This design was run with a modified .lib file in place of the original IHP SG13G2 PDK's. Gate delays, capacitances and power were changed (see the excerpt below), so these are not the results of the original IHP SG13G2. The PDK's .lef, .gds and wire RC files are unchanged.

`src/rtl/mult_pkg.sv`:
```
// Shared types and width helpers for the iterative multiplier.
// State encoding plus digit-count and product-width derivations.
package mult_pkg;

  typedef enum logic [1:0] {
    IDLE = 2'd0,
    CALC = 2'd1,
    DONE = 2'd2
  } state_t;

  function automatic int num_digits(int w2, int dw);
    return w2 / dw;
  endfunction

  function automatic int cnt_width(int n);
    return (n > 1) ? $clog2(n) : 1;
  endfunction

  function automatic int prod_width(int w1, int w2);
    return w1 + w2;
  endfunction

endpackage

```
`src/rtl/iter_multiplier_wrapper_if.sv`:
```
// Operand/result handshake bundle for the iterative multiplier.
// master = operand source and result consumer, slave = multiplier.
interface iter_multiplier_wrapper_if #(
  parameter int INPUT1_WIDTH = 64,
  parameter int INPUT2_WIDTH = 64
);
  logic                                 in_valid;
  logic                                 in_ready;
  logic [INPUT1_WIDTH-1:0]              in0;
  logic [INPUT2_WIDTH-1:0]              in1;
  logic                                 signed_mode;
  logic                                 out_valid;
  logic                                 out_ready;
  logic [INPUT1_WIDTH+INPUT2_WIDTH-1:0] outp;
  logic                                 busy;

  modport master (
    output in_valid, in0, in1, signed_mode, out_ready,
    input  in_ready, out_valid, outp, busy
  );

  modport slave (
    input  in_valid, in0, in1, signed_mode, out_ready,
    output in_ready, out_valid, outp, busy
  );
endinterface

```
`src/rtl/mult_digit_pp.sv`:
```
// Combinational multiplicand x one multiplier digit partial product.
// Output is wide enough that the product never truncates.
module mult_digit_pp #(
  parameter int A_WIDTH = 64,
  parameter int D_WIDTH = 4
) (
  input  logic [A_WIDTH-1:0]         a_i,
  input  logic [D_WIDTH-1:0]         d_i,
  output logic [A_WIDTH+D_WIDTH-1:0] pp_o
);
  localparam int PW = A_WIDTH + D_WIDTH;

  assign pp_o = PW'(a_i) * PW'(d_i);
endmodule

```
`src/rtl/iter_multiplier_wrapper.sv`:
```
// Handshaked digit-serial multiplier, unsigned or signed per operation.
// Works on magnitudes and negates the full-width sum at the end.
module iter_multiplier_wrapper
  import mult_pkg::*;
#(
  parameter int INPUT1_WIDTH = 64,
  parameter int INPUT2_WIDTH = 64,
  parameter int DIGIT_WIDTH  = 4
) (
  input logic                 clk,
  input logic                 rst,
  iter_multiplier_wrapper_if.slave bus
);
  localparam int PW  = prod_width(INPUT1_WIDTH, INPUT2_WIDTH);
  localparam int ND  = num_digits(INPUT2_WIDTH, DIGIT_WIDTH);
  localparam int CW  = cnt_width(ND);
  localparam int PPW = INPUT1_WIDTH + DIGIT_WIDTH;

  state_t                  state_q, state_d;
  logic [INPUT1_WIDTH-1:0] mag0_q, mag0_d;
  logic [INPUT2_WIDTH-1:0] mag1_q, mag1_d;
  logic                    sign_q, sign_d;
  logic [CW-1:0]           cnt_q, cnt_d;
  logic [PW-1:0]           acc_q, acc_d;
  logic [PW-1:0]           outp_q, outp_d;

  logic [DIGIT_WIDTH-1:0]  digit;
  logic [PPW-1:0]          pp;
  logic [PW-1:0]           acc_sum;
  logic                    last;

  assign digit = mag1_q[int'(cnt_q)*DIGIT_WIDTH +: DIGIT_WIDTH];

  mult_digit_pp #(
    .A_WIDTH (INPUT1_WIDTH),
    .D_WIDTH (DIGIT_WIDTH)
  ) u_pp (
    .a_i  (mag0_q),
    .d_i  (digit),
    .pp_o (pp)
  );

  assign acc_sum = acc_q + (PW'(pp) << (int'(cnt_q) * DIGIT_WIDTH));
  assign last    = (cnt_q == CW'(ND - 1));

  always_comb begin
    state_d = state_q;
    mag0_d  = mag0_q;
    mag1_d  = mag1_q;
    sign_d  = sign_q;
    cnt_d   = cnt_q;
    acc_d   = acc_q;
    outp_d  = outp_q;
    unique case (state_q)
      IDLE: begin
        if (bus.in_valid) begin
          mag0_d  = (bus.signed_mode && bus.in0[INPUT1_WIDTH-1])
                  ? -bus.in0 : bus.in0;
          mag1_d  = (bus.signed_mode && bus.in1[INPUT2_WIDTH-1])
                  ? -bus.in1 : bus.in1;
          sign_d  = bus.signed_mode &
                    (bus.in0[INPUT1_WIDTH-1] ^ bus.in1[INPUT2_WIDTH-1]);
          acc_d   = '0;
          cnt_d   = '0;
          state_d = CALC;
        end
      end
      CALC: begin
        acc_d = acc_sum;
        cnt_d = cnt_q + 1'b1;
        if (last) begin
          outp_d  = sign_q ? -acc_sum : acc_sum;
          state_d = DONE;
        end
      end
      DONE: begin
        if (bus.out_ready) state_d = IDLE;
      end
      default: state_d = IDLE;
    endcase
  end

  always_ff @(posedge clk) begin
    if (!rst) begin
      state_q <= IDLE;
      mag0_q  <= '0;
      mag1_q  <= '0;
      sign_q  <= 1'b0;
      cnt_q   <= '0;
      acc_q   <= '0;
      outp_q  <= '0;
    end else begin
      state_q <= state_d;
      mag0_q  <= mag0_d;
      mag1_q  <= mag1_d;
      sign_q  <= sign_d;
      cnt_q   <= cnt_d;
      acc_q   <= acc_d;
      outp_q  <= outp_d;
    end
  end

  assign bus.in_ready  = (state_q == IDLE);
  assign bus.out_valid = (state_q == DONE);
  assign bus.busy      = (state_q != IDLE);
  assign bus.outp      = outp_q;
endmodule

```
`src/flat_wrapper.sv`:
```
// flat-port wrapper written by rule: the top's interface ports become plain ports
module iter_multiplier_wrapper_flat import mult_pkg::*;
#(
  parameter int INPUT1_WIDTH = 64,
  parameter int INPUT2_WIDTH = 64,
  parameter int DIGIT_WIDTH  = 4
)
  (clk, rst, bus_in_valid, bus_in0, bus_in1, bus_signed_mode, bus_out_ready, bus_in_ready, bus_out_valid, bus_outp, bus_busy);
  iter_multiplier_wrapper_if #(.INPUT1_WIDTH(INPUT1_WIDTH), .INPUT2_WIDTH(INPUT2_WIDTH)) bus_i ();
  input logic clk;
  input logic rst;
  input wire logic [$bits(bus_i.in_valid)-1:0] bus_in_valid;
  input wire logic [$bits(bus_i.in0)-1:0] bus_in0;
  input wire logic [$bits(bus_i.in1)-1:0] bus_in1;
  input wire logic [$bits(bus_i.signed_mode)-1:0] bus_signed_mode;
  input wire logic [$bits(bus_i.out_ready)-1:0] bus_out_ready;
  output wire logic [$bits(bus_i.in_ready)-1:0] bus_in_ready;
  output wire logic [$bits(bus_i.out_valid)-1:0] bus_out_valid;
  output wire logic [$bits(bus_i.outp)-1:0] bus_outp;
  output wire logic [$bits(bus_i.busy)-1:0] bus_busy;
  assign bus_i.in_valid = bus_in_valid;
  assign bus_i.in0 = bus_in0;
  assign bus_i.in1 = bus_in1;
  assign bus_i.signed_mode = bus_signed_mode;
  assign bus_i.out_ready = bus_out_ready;
  assign bus_in_ready = bus_i.in_ready;
  assign bus_out_valid = bus_i.out_valid;
  assign bus_outp = bus_i.outp;
  assign bus_busy = bus_i.busy;
  iter_multiplier_wrapper #(.INPUT1_WIDTH(INPUT1_WIDTH), .INPUT2_WIDTH(INPUT2_WIDTH), .DIGIT_WIDTH(DIGIT_WIDTH)) u_core (.clk(clk), .rst(rst), .bus(bus_i));
endmodule
```
`config.mk`:
```
export PLATFORM = ihp-sg13g2
export DESIGN_NAME = iter_multiplier_wrapper_flat
export DESIGN_NICKNAME = d
export VERILOG_FILES = /design/src/rtl/mult_pkg.sv /design/src/rtl/iter_multiplier_wrapper_if.sv /design/src/rtl/mult_digit_pp.sv /design/src/rtl/iter_multiplier_wrapper.sv /design/src/flat_wrapper.sv
export SDC_FILE = /design/constraint.sdc
export NUM_CORES = 2
export LEC_CHECK = 0
export ABC_AREA = 1
export BUFFER_PORTS_ARGS = -buffer_cell sg13g2_buf_2
export CAP_MARGIN = 10
export CORE_UTILIZATION = 40
export DETAILED_ROUTE_END_ITERATION = 10
export GPL_TIMING_DRIVEN = 0
export LIB_FILES = /design/modified/sg13g2_stdcell_typ_1p20V_25C.lib
export PLACE_DENSITY = 0.55
export SKIP_LAST_GASP = 1
export SLEW_MARGIN = 15
export SYNTH_ARGS = -nofsm -noshare
export SYNTH_HDL_FRONTEND = slang
export SYNTH_SLANG_ARGS = --single-unit
```
`constraint.sdc`:
```
create_clock -name clk -period 19.48 [get_ports clk]
set_input_delay 1.948 -clock clk [delete_from_list [all_inputs] [get_ports clk]]
set_output_delay 1.948 -clock clk [all_outputs]
set_load 0.02 [all_outputs]
```
`ihp-sg13g2_excerpts/config.mk`:
```
# Some lines of ihp-sg13g2/config.mk
# The design's config.mk overrides what is set with ?=.
export DONT_USE_CELLS += \
sg13g2_lgcp_1 \
sg13g2_sighold \
sg13g2_slgcp_1 \
sg13g2_dfrbp_2
export CORE_MARGIN ?= 17.5
export PLACE_DENSITY ?= 0.65
export MIN_ROUTING_LAYER    ?= Metal2
export MAX_ROUTING_LAYER    ?= Metal5
```
`ihp-sg13g2_excerpts/tech.lef`:
```
# Some lines of ihp-sg13g2/lef/sg13g2_tech.lef
LAYER Metal2
  TYPE ROUTING ;
  DIRECTION VERTICAL ;
  PITCH 0.48 ;
  WIDTH 0.20 ;
END Metal2
LAYER Metal3
  TYPE ROUTING ;
  DIRECTION HORIZONTAL ;
  PITCH 0.42 ;
  WIDTH 0.20 ;
END Metal3
LAYER Metal4
  TYPE ROUTING ;
  DIRECTION VERTICAL ;
  PITCH 0.48 ;
  WIDTH 0.20 ;
END Metal4
LAYER Metal5
  TYPE ROUTING ;
  DIRECTION HORIZONTAL ;
  PITCH 0.42 ;
  WIDTH 0.20 ;
END Metal5
# Some lines of ihp-sg13g2/lef/sg13g2_stdcell.lef
SITE CoreSite
  CLASS CORE ;
  SIZE 0.48 BY 3.78 ;
END CoreSite
```
`ihp-sg13g2_excerpts/setRC.tcl`:
```
# Some lines of ihp-sg13g2/setRC.tcl
# kohm/um and pF/um, for estimates until the routed wires are extracted.
set_layer_rc -layer Metal2 -resistance 2.53519E-03 -capacitance 1.69121E-04
set_layer_rc -layer Metal3 -resistance 1.54329E-03 -capacitance 1.82832E-04
set_layer_rc -layer Metal4 -resistance 6.31424E-04 -capacitance 1.66454E-04
set_layer_rc -layer Metal5 -resistance 6.84051E-04 -capacitance 8.57431E-05
set_wire_rc -signal -resistance 2.07259E-03 -capacitance 1.73072E-04
set_wire_rc -clock -resistance 2.48603E-03 -capacitance 1.44812E-04
```
`ihp-sg13g2_excerpts/modified/cells.lib`:
```
/* modified .lib (not the original values) */
/* Excerpt of the modified library that the flow read. It holds, for a selection of cell families,
   the type with the most instances after synthesis. Some cells of the worst setup path after
   synthesis are included. Delay tables are given for some arcs of that path, cut to the rows and
   columns near its slews and loads. Of an arc's conditions, only those that set its delay on the
   path are kept. Further tables are examples, with their first few index points only. Everything
   else is left out. */
/* /design/modified/sg13g2_stdcell_typ_1p20V_25C.lib (modified) */
library (sg13g2_stdcell_typ_1p20V_25C) {
  delay_model : table_lookup;
  capacitive_load_unit (1,pf);
  leakage_power_unit : "1pW";
  time_unit : "1ns";
  voltage_unit : "1V";
  input_threshold_pct_fall : 50;
  input_threshold_pct_rise : 50;
  nom_voltage : 1.2;
  output_threshold_pct_fall : 50;
  output_threshold_pct_rise : 50;
  slew_lower_threshold_pct_fall : 20;
  slew_lower_threshold_pct_rise : 20;
  slew_upper_threshold_pct_fall : 80;
  slew_upper_threshold_pct_rise : 80;
  power_lut_template (POWER_7x7ds1) {
    variable_1 : input_transition_time;
    variable_2 : total_output_net_capacitance;
  }
  lu_table_template (TIMING_DELAY_7x7ds1) {
    variable_1 : input_net_transition;
    variable_2 : total_output_net_capacitance;
  }
  power_lut_template (passive_POWER_7x1ds1) {
    variable_1 : input_transition_time;
  }
  cell (sg13g2_a21oi_1) {
    area : 9.072;
    cell_leakage_power : 147.675;
    pin (Y) {
      direction : "output";
      function : "!((A1*A2)+B1)";
    }
    pin (A1) {
      direction : "input";
      capacitance : 0.00313448;
      rise_capacitance : 0.00310536;
      fall_capacitance : 0.0031636;
    }
    pin (A2) {
      direction : "input";
      capacitance : 0.00317147;
      rise_capacitance : 0.00321965;
      fall_capacitance : 0.00312329;
    }
    pin (B1) {
      direction : "input";
      capacitance : 0.00299342;
      rise_capacitance : 0.00306675;
      fall_capacitance : 0.0029201;
    }
  }
  cell (sg13g2_a22oi_1) {
    area : 10.8486;
    pin (Y) {
      direction : "output";
      function : "!((A1*A2)+(B1*B2))";
      timing () {
        related_pin : "B2";
        timing_sense : negative_unate;
        timing_type : combinational;
        when : "(A1 * !A2)";
        cell_fall (TIMING_DELAY_7x7ds1) {
          index_1 ("0.0186, 0.0966, 0.174");
          index_2 ("0.001, 0.0234");
          values ( \
            "0.038063, 0.141359", \
            "0.0658353, 0.187461", \
            "0.0815967, 0.22718" \
          );
        }
      }
    }
    pin (A1) {
      direction : "input";
      capacitance : 0.00322775;
      rise_capacitance : 0.00320379;
      fall_capacitance : 0.00325172;
    }
    pin (A2) {
      direction : "input";
      capacitance : 0.00321952;
      rise_capacitance : 0.00327294;
      fall_capacitance : 0.0031661;
    }
    pin (B1) {
      direction : "input";
      capacitance : 0.00315938;
      rise_capacitance : 0.00330205;
      fall_capacitance : 0.00301673;
    }
    pin (B2) {
      direction : "input";
      capacitance : 0.00313601;
      rise_capacitance : 0.00320194;
      fall_capacitance : 0.00307008;
    }
  }
  cell (sg13g2_and2_1) {
    area : 9.072;
    cell_leakage_power : 134.858;
    pin (X) {
      direction : "output";
      function : "(A*B)";
      timing () {
        related_pin : "A";
        timing_sense : positive_unate;
        timing_type : combinational;
        cell_rise (TIMING_DELAY_7x7ds1) {
          index_1 ("0.0186, 0.0966, 0.174");
          index_2 ("0.001, 0.0234");
          values ( \
            "0.0729272, 0.14859", \
            "0.108336, 0.18507", \
            "0.131572, 0.209215" \
          );
        }
      }
    }
    pin (A) {
      direction : "input";
      capacitance : 0.00284767;
      rise_capacitance : 0.00284969;
      fall_capacitance : 0.00284563;
    }
    pin (B) {
      direction : "input";
      capacitance : 0.00284045;
      rise_capacitance : 0.00290024;
      fall_capacitance : 0.00278067;
    }
  }
  cell (sg13g2_buf_1) {
    area : 7.2576;
    cell_leakage_power : 144.515;
    pin (X) {
      direction : "output";
      function : "A";
      timing () {
        related_pin : "A";
        timing_sense : positive_unate;
        timing_type : combinational;
        cell_rise (TIMING_DELAY_7x7ds1) {
          index_1 ("0.0186, 0.0966, 0.174");
          index_2 ("0.001, 0.0234, 0.039");
          values ( \
            "0.0462218, 0.107243, 0.147769", \
            "0.0771661, 0.138782, 0.179374", \
            "0.0965228, 0.158824, 0.199339" \
          );
        }
      }
    }
    pin (A) {
      direction : "input";
      capacitance : 0.00271607;
      rise_capacitance : 0.00275128;
      fall_capacitance : 0.00268086;
    }
  }
  cell (sg13g2_dfrbpq_1) {
    area : 48.9888;
    cell_leakage_power : 520.726;
    pin (Q) {
      direction : "output";
      function : "IQ";
      timing () {
        related_pin : "CLK";
        timing_sense : non_unate;
        timing_type : rising_edge;
        cell_rise (TIMING_DELAY_7x7ds1) {
          index_1 ("0.0186, 0.0966, 0.174");
          index_2 ("0.001, 0.0234, 0.039");
          values ( \
            "0.159438, 0.225987, 0.270169", \
            "0.197761, 0.264896, 0.309197", \
            "0.223943, 0.290955, 0.335244" \
          );
        }
      }
    }
    pin (CLK) {
      direction : "input";
      capacitance : 0.00271429;
      rise_capacitance : 0.00290996;
      fall_capacitance : 0.002486;
      internal_power () {
        rise_power (passive_POWER_7x1ds1) {
          index_1 ("0.0186, 0.0966, 0.174");
          values ( \
            "0.0112677, 0.0108737, 0.0109006" \
          );
        }
      }
    }
    pin (D) {
      direction : "input";
      capacitance : 0.00139123;
      rise_capacitance : 0.00138134;
      fall_capacitance : 0.00140113;
    }
    pin (RESET_B) {
      direction : "input";
      capacitance : 0.00498493;
      rise_capacitance : 0.00499466;
      fall_capacitance : 0.00497681;
    }
    ff (IQ,IQN) {
      clear : "RESET_B'";
      clocked_on : "CLK";
      next_state : "D";
    }
  }
  cell (sg13g2_inv_1) {
    area : 5.4432;
    cell_leakage_power : 90.7246;
    pin (Y) {
      direction : "output";
      function : "!(A)";
      timing () {
        related_pin : "A";
        timing_sense : negative_unate;
        timing_type : combinational;
        cell_rise (TIMING_DELAY_7x7ds1) {
          index_1 ("0.0186, 0.0966, 0.174");
          index_2 ("0.001, 0.0234");
          values ( \
            "0.0265285, 0.109517", \
            "0.0513851, 0.164319", \
            "0.0638025, 0.207729" \
          );
        }
      }
    }
    pin (A) {
      direction : "input";
      capacitance : 0.00355564;
      rise_capacitance : 0.00361981;
      fall_capacitance : 0.00349148;
    }
  }
  cell (sg13g2_mux2_1) {
    area : 18.144;
    cell_leakage_power : 465.581;
    pin (X) {
      direction : "output";
      function : "(!S*A0)+(S*A1)";
      timing () {
        related_pin : "A0";
        timing_sense : positive_unate;
        timing_type : combinational;
        cell_rise (TIMING_DELAY_7x7ds1) {
          index_1 ("0.0186, 0.0966");
          index_2 ("0.001, 0.0234");
          values ( \
            "0.12131, 0.229746", \
            "0.17584, 0.284787" \
          );
        }
      }
    }
    pin (A0) {
      direction : "input";
      capacitance : 0.00266933;
      rise_capacitance : 0.00271009;
      fall_capacitance : 0.00262856;
    }
    pin (A1) {
      direction : "input";
      capacitance : 0.00276923;
      rise_capacitance : 0.00280982;
      fall_capacitance : 0.00272863;
    }
    pin (S) {
      direction : "input";
      capacitance : 0.0048483;
      rise_capacitance : 0.00489273;
      fall_capacitance : 0.00480387;
    }
  }
  cell (sg13g2_nand2_1) {
    area : 7.2576;
    cell_leakage_power : 135.68;
    pin (Y) {
      direction : "output";
      function : "!(A*B)";
      internal_power () {
        related_pin : "B";
        rise_power (POWER_7x7ds1) {
          index_1 ("0.0186, 0.0966");
          index_2 ("0.001, 0.0234, 0.039");
          values ( \
            "0.0015537, 0.00167122, 0.00165156", \
            "0.00143219, 0.00156279, 0.00156693" \
          );
        }
      }
    }
    pin (A) {
      direction : "input";
      capacitance : 0.00268391;
      rise_capacitance : 0.00272271;
      fall_capacitance : 0.00264512;
    }
    pin (B) {
      direction : "input";
      capacitance : 0.00276965;
      rise_capacitance : 0.00287931;
      fall_capacitance : 0.00265999;
    }
  }
  cell (sg13g2_nand2b_1) {
    area : 9.072;
    pin (Y) {
      direction : "output";
      function : "!(!A_N*B)";
      timing () {
        related_pin : "A_N";
        timing_sense : positive_unate;
        timing_type : combinational;
        cell_fall (TIMING_DELAY_7x7ds1) {
          index_1 ("0.0186, 0.0966, 0.174");
          index_2 ("0.001, 0.0234, 0.039");
          values ( \
            "0.0676623, 0.171381, 0.240586", \
            "0.102447, 0.206806, 0.276178", \
            "0.124027, 0.228707, 0.298081" \
          );
        }
      }
    }
    pin (A_N) {
      direction : "input";
      capacitance : 0.00208523;
      rise_capacitance : 0.00211305;
      fall_capacitance : 0.0020574;
    }
    pin (B) {
      direction : "input";
      capacitance : 0.00281359;
      rise_capacitance : 0.00292365;
      fall_capacitance : 0.00270355;
    }
  }
  cell (sg13g2_nor2_1) {
    area : 7.2576;
    cell_leakage_power : 132.678;
    pin (Y) {
      direction : "output";
      function : "!(A+B)";
      timing () {
        related_pin : "B";
        timing_sense : negative_unate;
        timing_type : combinational;
        cell_rise (TIMING_DELAY_7x7ds1) {
          index_1 ("0.0186, 0.0966, 0.174");
          index_2 ("0.001, 0.0234");
          values ( \
            "0.0379248, 0.179636", \
            "0.0624006, 0.217411", \
            "0.0756214, 0.253" \
          );
        }
      }
      internal_power () {
        related_pin : "B";
        rise_power (POWER_7x7ds1) {
          index_1 ("0.0186, 0.0966, 0.174");
          index_2 ("0.001, 0.0234, 0.039");
          values ( \
            "0.00203968, 0.00242118, 0.00242347", \
            "0.00196351, 0.00218989, 0.00222233", \
            "0.00210421, 0.0021697, 0.00218708" \
          );
        }
      }
    }
    pin (A) {
      direction : "input";
      capacitance : 0.00288865;
      rise_capacitance : 0.00286157;
      fall_capacitance : 0.00291572;
    }
    pin (B) {
      direction : "input";
      capacitance : 0.00277311;
      rise_capacitance : 0.00284313;
      fall_capacitance : 0.00270307;
    }
  }
  cell (sg13g2_o21ai_1) {
    area : 9.072;
    cell_leakage_power : 169.698;
    pin (Y) {
      direction : "output";
      function : "!((A1+A2)*B1)";
      timing () {
        related_pin : "A1";
        timing_sense : negative_unate;
        timing_type : combinational;
        cell_rise (TIMING_DELAY_7x7ds1) {
          index_1 ("0.0186, 0.0966");
          index_2 ("0.001, 0.0234");
          values ( \
            "0.0641678, 0.214682", \
            "0.0915344, 0.245791" \
          );
        }
      }
    }
    pin (A1) {
      direction : "input";
      capacitance : 0.0032704;
      rise_capacitance : 0.00336025;
      fall_capacitance : 0.00318055;
    }
    pin (A2) {
      direction : "input";
      capacitance : 0.00324038;
      rise_capacitance : 0.00342171;
      fall_capacitance : 0.00305905;
    }
    pin (B1) {
      direction : "input";
      capacitance : 0.00311334;
      rise_capacitance : 0.00320063;
      fall_capacitance : 0.00302605;
    }
  }
  cell (sg13g2_or2_1) {
    area : 9.072;
    cell_leakage_power : 127.533;
    pin (X) {
      direction : "output";
      function : "(A+B)";
      timing () {
        related_pin : "A";
        timing_sense : positive_unate;
        timing_type : combinational;
        cell_rise (TIMING_DELAY_7x7ds1) {
          index_1 ("0.0186, 0.0966, 0.174");
          index_2 ("0.001, 0.0234");
          values ( \
            "0.0930051, 0.201863", \
            "0.154325, 0.264046", \
            "0.19387, 0.305026" \
          );
        }
      }
    }
    pin (A) {
      direction : "input";
      capacitance : 0.00229594;
      rise_capacitance : 0.00228715;
      fall_capacitance : 0.00230472;
    }
    pin (B) {
      direction : "input";
      capacitance : 0.00213632;
      rise_capacitance : 0.00218453;
      fall_capacitance : 0.0020881;
    }
  }
  cell (sg13g2_tiehi) {
    area : 7.2576;
    cell_leakage_power : 63.292;
    pin (L_HI) {
      direction : "output";
      function : "1";
    }
  }
  cell (sg13g2_xnor2_1) {
    area : 14.5152;
    cell_leakage_power : 229.825;
    pin (Y) {
      direction : "output";
      function : "!(A^B)";
    }
    pin (A) {
      direction : "input";
      capacitance : 0.00618397;
      rise_capacitance : 0.00622048;
      fall_capacitance : 0.00614746;
    }
    pin (B) {
      direction : "input";
      capacitance : 0.00559714;
      rise_capacitance : 0.00562057;
      fall_capacitance : 0.00557371;
    }
  }
  cell (sg13g2_xor2_1) {
    area : 14.5152;
    pin (X) {
      direction : "output";
      function : "(A^B)";
      timing () {
        related_pin : "B";
        timing_sense : positive_unate;
        timing_type : combinational;
        when : "!A";
        cell_rise (TIMING_DELAY_7x7ds1) {
          index_1 ("0.0186, 0.0966, 0.174");
          index_2 ("0.001, 0.0234");
          values ( \
            "0.0928249, 0.25215", \
            "0.131658, 0.293677", \
            "0.15806, 0.320173" \
          );
        }
      }
    }
    pin (A) {
      direction : "input";
      capacitance : 0.0063198;
      rise_capacitance : 0.00639502;
      fall_capacitance : 0.00624457;
    }
    pin (B) {
      direction : "input";
      capacitance : 0.00564917;
      rise_capacitance : 0.00573845;
      fall_capacitance : 0.0055599;
    }
  }
}
```
# results with the modified .lib
# == The excerpt's cells in the synthesized netlist ==
# synth_cells_by_type
cell,count,area_um2
nand2_1,1485,10777.5
nor2_1,1019,7395.5
inv_1,793,4316.5
o21ai_1,478,4336.4
a21oi_1,427,3873.7
dfrbpq_1,391,19154.6
xnor2_1,310,4499.7
buf_1,262,1901.5
xor2_1,196,2845.0
nand2b_1,190,1723.7
a22oi_1,186,2017.8
and2_1,88,798.3
or2_1,47,426.4
mux2_1,3,54.4
tiehi,1,7.3
types not in the excerpt (23),1014,10714.0
all cells,6890,74842.4

# == Worst setup path after synthesis, arc by arc ==
# Ideal clock, no wire load.
# synth_path_start
path_type,input to register
input_arrival_ns,1.9480
# synth_path_arcs
cell,pins,edge_in_out,input_slew_ns,fanout,load_pF,arc_delay_ns,t_out_ns
inv_1,A -> Y,fall -> rise,0.0000,4,0.0122,0.0585,2.0065
nand3b_1,B -> Y,rise -> fall,0.0691,2,0.0047,0.1034,2.1099
nand2b_1,A_N -> Y,fall -> fall,0.0764,3,0.0080,0.1258,2.2357
nor4_1,D -> Y,fall -> rise,0.0676,3,0.0088,0.1935,2.4292
nand3b_1,B -> Y,rise -> fall,0.2249,2,0.0054,0.1495,2.5787
nor2_1,B -> Y,fall -> rise,0.1027,2,0.0065,0.1017,2.6803
inv_1,A -> Y,rise -> fall,0.0913,2,0.0057,0.0703,2.7507
nor3_1,C -> Y,fall -> rise,0.0485,2,0.0058,0.1152,2.8659
nand2b_1,B -> Y,rise -> fall,0.1226,2,0.0054,0.0948,2.9607
nor2_1,B -> Y,fall -> rise,0.0604,2,0.0065,0.0873,3.0480
inv_1,A -> Y,rise -> fall,0.0837,1,0.0027,0.0542,3.1022
nor2_1,B -> Y,fall -> rise,0.0355,2,0.0065,0.0785,3.1807
[48 not listed],-,-,-,-,-,-,-
inv_1,A -> Y,rise -> fall,0.1310,1,0.0027,0.0660,7.1860
nor2_1,B -> Y,fall -> rise,0.0452,2,0.0065,0.0820,7.2680
inv_1,A -> Y,rise -> fall,0.0810,1,0.0027,0.0532,7.3212
nor2_1,B -> Y,fall -> rise,0.0349,2,0.0065,0.0783,7.3995
inv_1,A -> Y,rise -> fall,0.0791,2,0.0057,0.0652,7.4647
nor3_1,C -> Y,fall -> rise,0.0456,2,0.0065,0.1209,7.5856
inv_1,A -> Y,rise -> fall,0.1310,2,0.0057,0.0815,7.6671
nor3_1,C -> Y,fall -> rise,0.0571,2,0.0058,0.1183,7.7854
nand2b_1,B -> Y,rise -> fall,0.1238,2,0.0057,0.0970,7.8824
nand2_1,A -> Y,fall -> rise,0.0625,1,0.0057,0.0547,7.9371
xor2_1,B -> X,rise -> rise,0.0528,1,0.0032,0.1256,8.0628
a22oi_1,B2 -> Y,rise -> fall,0.0679,1,0.0014,0.0577,8.1204
# synth_path_end
arrival_time_ns,8.1204
required_time_ns,19.3449
slack_ns,11.2244

# results with the modified .lib
==> impl_summary.txt <==
----------------------------------------------------
[Critical path]
  Launch point of the worst path ... u_core.cnt_q[0]$_SDFFE_PN0P_
  Crit-path most repeated cell ... sg13g2_nand2_2
  Worst path max stage delay ... 0.50 ns
  CP Class ... reg2reg
  Critical-path top delay cell ... sg13g2_nand4_1
  Critical Path Source Type ... flip-flop
  Peak fanout along the critical path ... 8
  Crit path capture type ... flip-flop
  Worst EP required ... 19.66 ns
  Worst reg2reg startpoint ... u_core.cnt_q[0]$_SDFFE_PN0P_
  Signal arrival time at the worst endpoint ... 11.13 ns

[Clock tree]
  Total number of clock tree sinks ... 391
  Insertion delay to the later sink of the worst-skew pair ... 0.31 ns
  Number of levels in the clock H-tree ... 3
  CTS clk-pin slew, worst paths ... 0.02 ns
  Maximum number of buffers from clock root to sink ... 3
  Number of post-CTS setup repair buffers ... 0
  Clock root buffer ... sg13g2_buf_16
  Number of cells upsized or downsized after cts ... 0
  Num CTS Buffers ... 58
  Number of buffers inserted by hold repair at cts ... 0
  TritonCTS clock tree ... done

[Global routing]
  Total global routing track utilization ... 12.7%
  Number of global-route vias before repair ... 44000
  Gr ovfl total ... 0
  Largest net degree at the start of global routing ... 9
  Wire length of the first global-routing pass ... 319000 um
  Antenna violations before repair ... 1

[Floorplan]
  Number of well-tap cells placed ... 0
  Starting utilization of the core area ... 40.2%
  Top-level I/O count ... 264
  Cell Rows ... 114
  Core area ... 186000 sq um
  Die ar. ... 219000 sq um
  Die H ... 468 um
  Die extent in x ... 468 um

[STA]
  Post-route fraction of the period consumed by the critical path ... 56.2%
  Timing-limited maximum frequency ... 0.0914 GHz
  Post-route worst hold slack ... 0.300 ns
  Slew HR ... 75.3%
  Final sum of negative setup slack ... 0 ns
  Number of hold violations in the final report ... 0
  Post-Route Skew ... 0.0167 ns
  Transition time of the tightest slew-check pin ... 0.619 ns
  Shortest period the worst path allows ... 10.94 ns
  Final-report max-slew violation count ... 0
  Setup repair after global routing missed its margin ... false
  Pins over their fanout limit ... 0
  Setup-violating endpoint count in the final report ... 0

[Synthesis]
  Number of distinct library cell variants in the gate-level netlist after synthesis ... 38
  Area share of the largest cell type after synthesis ... 25.6%
  Most used flip-flop cell after synthesis ... sg13g2_dfrbpq_1
  Number of instances in the synthesized netlist ... 6890
  Warnings, synthesis ... 1
  Top post-synthesis cells by area ... sg13g2_dfrbpq_1 (26%), sg13g2_nand2_1 (14%), sg13g2_nor2_1 (9.9%)
  Post-synthesis instance area ... 74800 sq um
  Largest area contributor in the netlist ... sg13g2_dfrbpq_1
  Post-Syn Area per Cell ... 10.9 sq um
  Top cells by count, synth ... sg13g2_nand2_1 (1485), sg13g2_nor2_1 (1019), sg13g2_inv_1 (793)
  Sequential cell area fraction in the yosys report ... 25.6%
  Most numerous cell in the Yosys netlist ... sg13g2_nand2_1
  Count of state elements after synthesis ... 391

[Power and ir drop]
  Leakage Power ... 7410 nW
  PnR Total Power ... 2.39 mW
  Power density cells ... 28.2 nW/um^2
  Maximum ir drop on the vdd rail ... 0.00176 V

[Detailed routing]
  Routed wire length ... 218000 um
  Total vias in the final route ... 45300
  Initial DRT Pass Iterations ... 5
  Initial DRC count ... 2663
  Antenna violation net count after detailed routing ... 0
  Average vias per placed instance ... 5.77
  Average detailed-routed wire length per instance ... 27.8 um
  Number of remaining DRC errors ... 0

[Final layout]
  Fraction of final layout cells sized beyond drive strength 1 ... 8.08%
  Final antenna diode count ... 0
  Fillers ... 12300
  Util after Layout ... 45.6%
  Area added between synthesis and finish ... 13.4%
  Post-layout net count ... 7990
  Area taken by multi-input logic gates ... 48400 sq um
  Area occupied by registers ... 19200 sq um

[Place]
  Final weighted congestion of routability-driven global placement ... 0.534
  Count of buffers from port buffering ... 262
  Detailed Place HPWL ... 188000 um

[Worst hold path]
  Min-Delay Path Class ... reg2reg
  Hold Crit Start ... u_core.mag1_q[1]$_SDFFE_PN0P_

[Job]
  Max-Cap Viols ... 0

[Status]
  Result of the run ... completed

----------------------------------------------------
## sequential cells by signal, indices dropped and copies added, names as in the netlist
register and count:
u_core.acc_q 128, u_core.bus.outp 128, u_core.mag0_q 64, u_core.mag1_q 64
u_core.cnt_q 4, u_core.state_q 2, u_core.sign_q 1
## critical path, delay by kind of cell (launching register included)
kind | cells | cell delay, ns
AO/OA/AOI/OAI | 2 | 0.25
XOR/XNOR | 1 | 0.32
buffers and inverters | 19 | 2.28
flip-flops | 1 | 0.19
AND/OR/NAND/NOR | 74 | 7.72
## path summary, 6_finish.rpt
path | end | slack, ns | cells past startpoint
setup reg to reg | u_core.bus.outp[124]$_SDFFE_PN0P_ | 8.54 | 96
hold reg to reg | u_core.mag1_q[1]$_SDFFE_PN0P_ | 0.30 | 2
setup / recovery | u_core.bus.outp[124]$_SDFFE_PN0P_ | 8.54 | 96
hold / removal | u_core.mag1_q[1]$_SDFFE_PN0P_ | 0.30 | 2
## layer usage
metal	track usage, %	vias up	part of all wire [%]	wire length [um]
Metal1	-	23500	-	-
Metal2	30.4	20500	50	109000
Metal3	20.8	1226	45	98100
Metal4	0.422	46	5.0	11000
Metal5	0.0172	-	0.21	468
## power by group
part	switching, mW	total (mW)	internal, mW
Sequential	0.0153	1.17	1.16
Clock	0.291	0.656	0.359
Combinational	0.391	0.563	0.171
## area by class of cell
cell class / count / area share, %
multi-input cells: 5369 / 57.0
flip-flops and latches: 391 / 22.6
inverters: 814 / 5.32
repair buffers: 517 / 4.98
clock buffers: 66 / 3.48
tie cells: 391 / 3.34
plain buffers: 315 / 3.28
## cell families after synthesis
logic type / Yosys count / share of synthesized area [%]
buffers and inverters: 1129 / 9.76
AOI/OAI and AO/OA: 1194 / 15.4
and+or+nand+nor: 3666 / 39.3
other: 1 / 0.00970
DFF: 391 / 25.6
muxes: 3 / 0.0727
xor gates and xnor gates: 506 / 9.81
## through the flow
stage / worst slack, ns / cells / cell area [sq um]
after detailed placement: 8.65 / 7797 / 81900
final: 8.54 / 7863 / 84900
after global routing: 7.44 / 7863 / 84900
after CTS: 8.59 / 7863 / 84900
after floorplan: 11.22 / 7280 / 77700
after global placement: 9.73 / 7542 / 80100
## placed cells by master (no fill, tap or decap), types with 57 or more instances in the layout
cell type / instances
sg13g2_nand2_1: 1485
sg13g2_nor2_1: 1019
sg13g2_inv_1: 793
sg13g2_buf_1: 518
sg13g2_o21ai_1: 478
sg13g2_a21oi_1: 427
sg13g2_dfrbpq_1: 391
sg13g2_tiehi: 391
sg13g2_nand3_1: 334
sg13g2_xnor2_1: 310
sg13g2_buf_2: 282
sg13g2_xor2_1: 196
sg13g2_nand2b_1: 190
sg13g2_a22oi_1: 186
sg13g2_nor2b_1: 158
sg13g2_nand2_2: 124
sg13g2_a21o_1: 96
sg13g2_and2_1: 88
sg13g2_buf_16: 69
sg13g2_nor2_2: 63
sg13g2_nor3_1: 57
No activity file was read; power rests on OpenSTA's default activity.
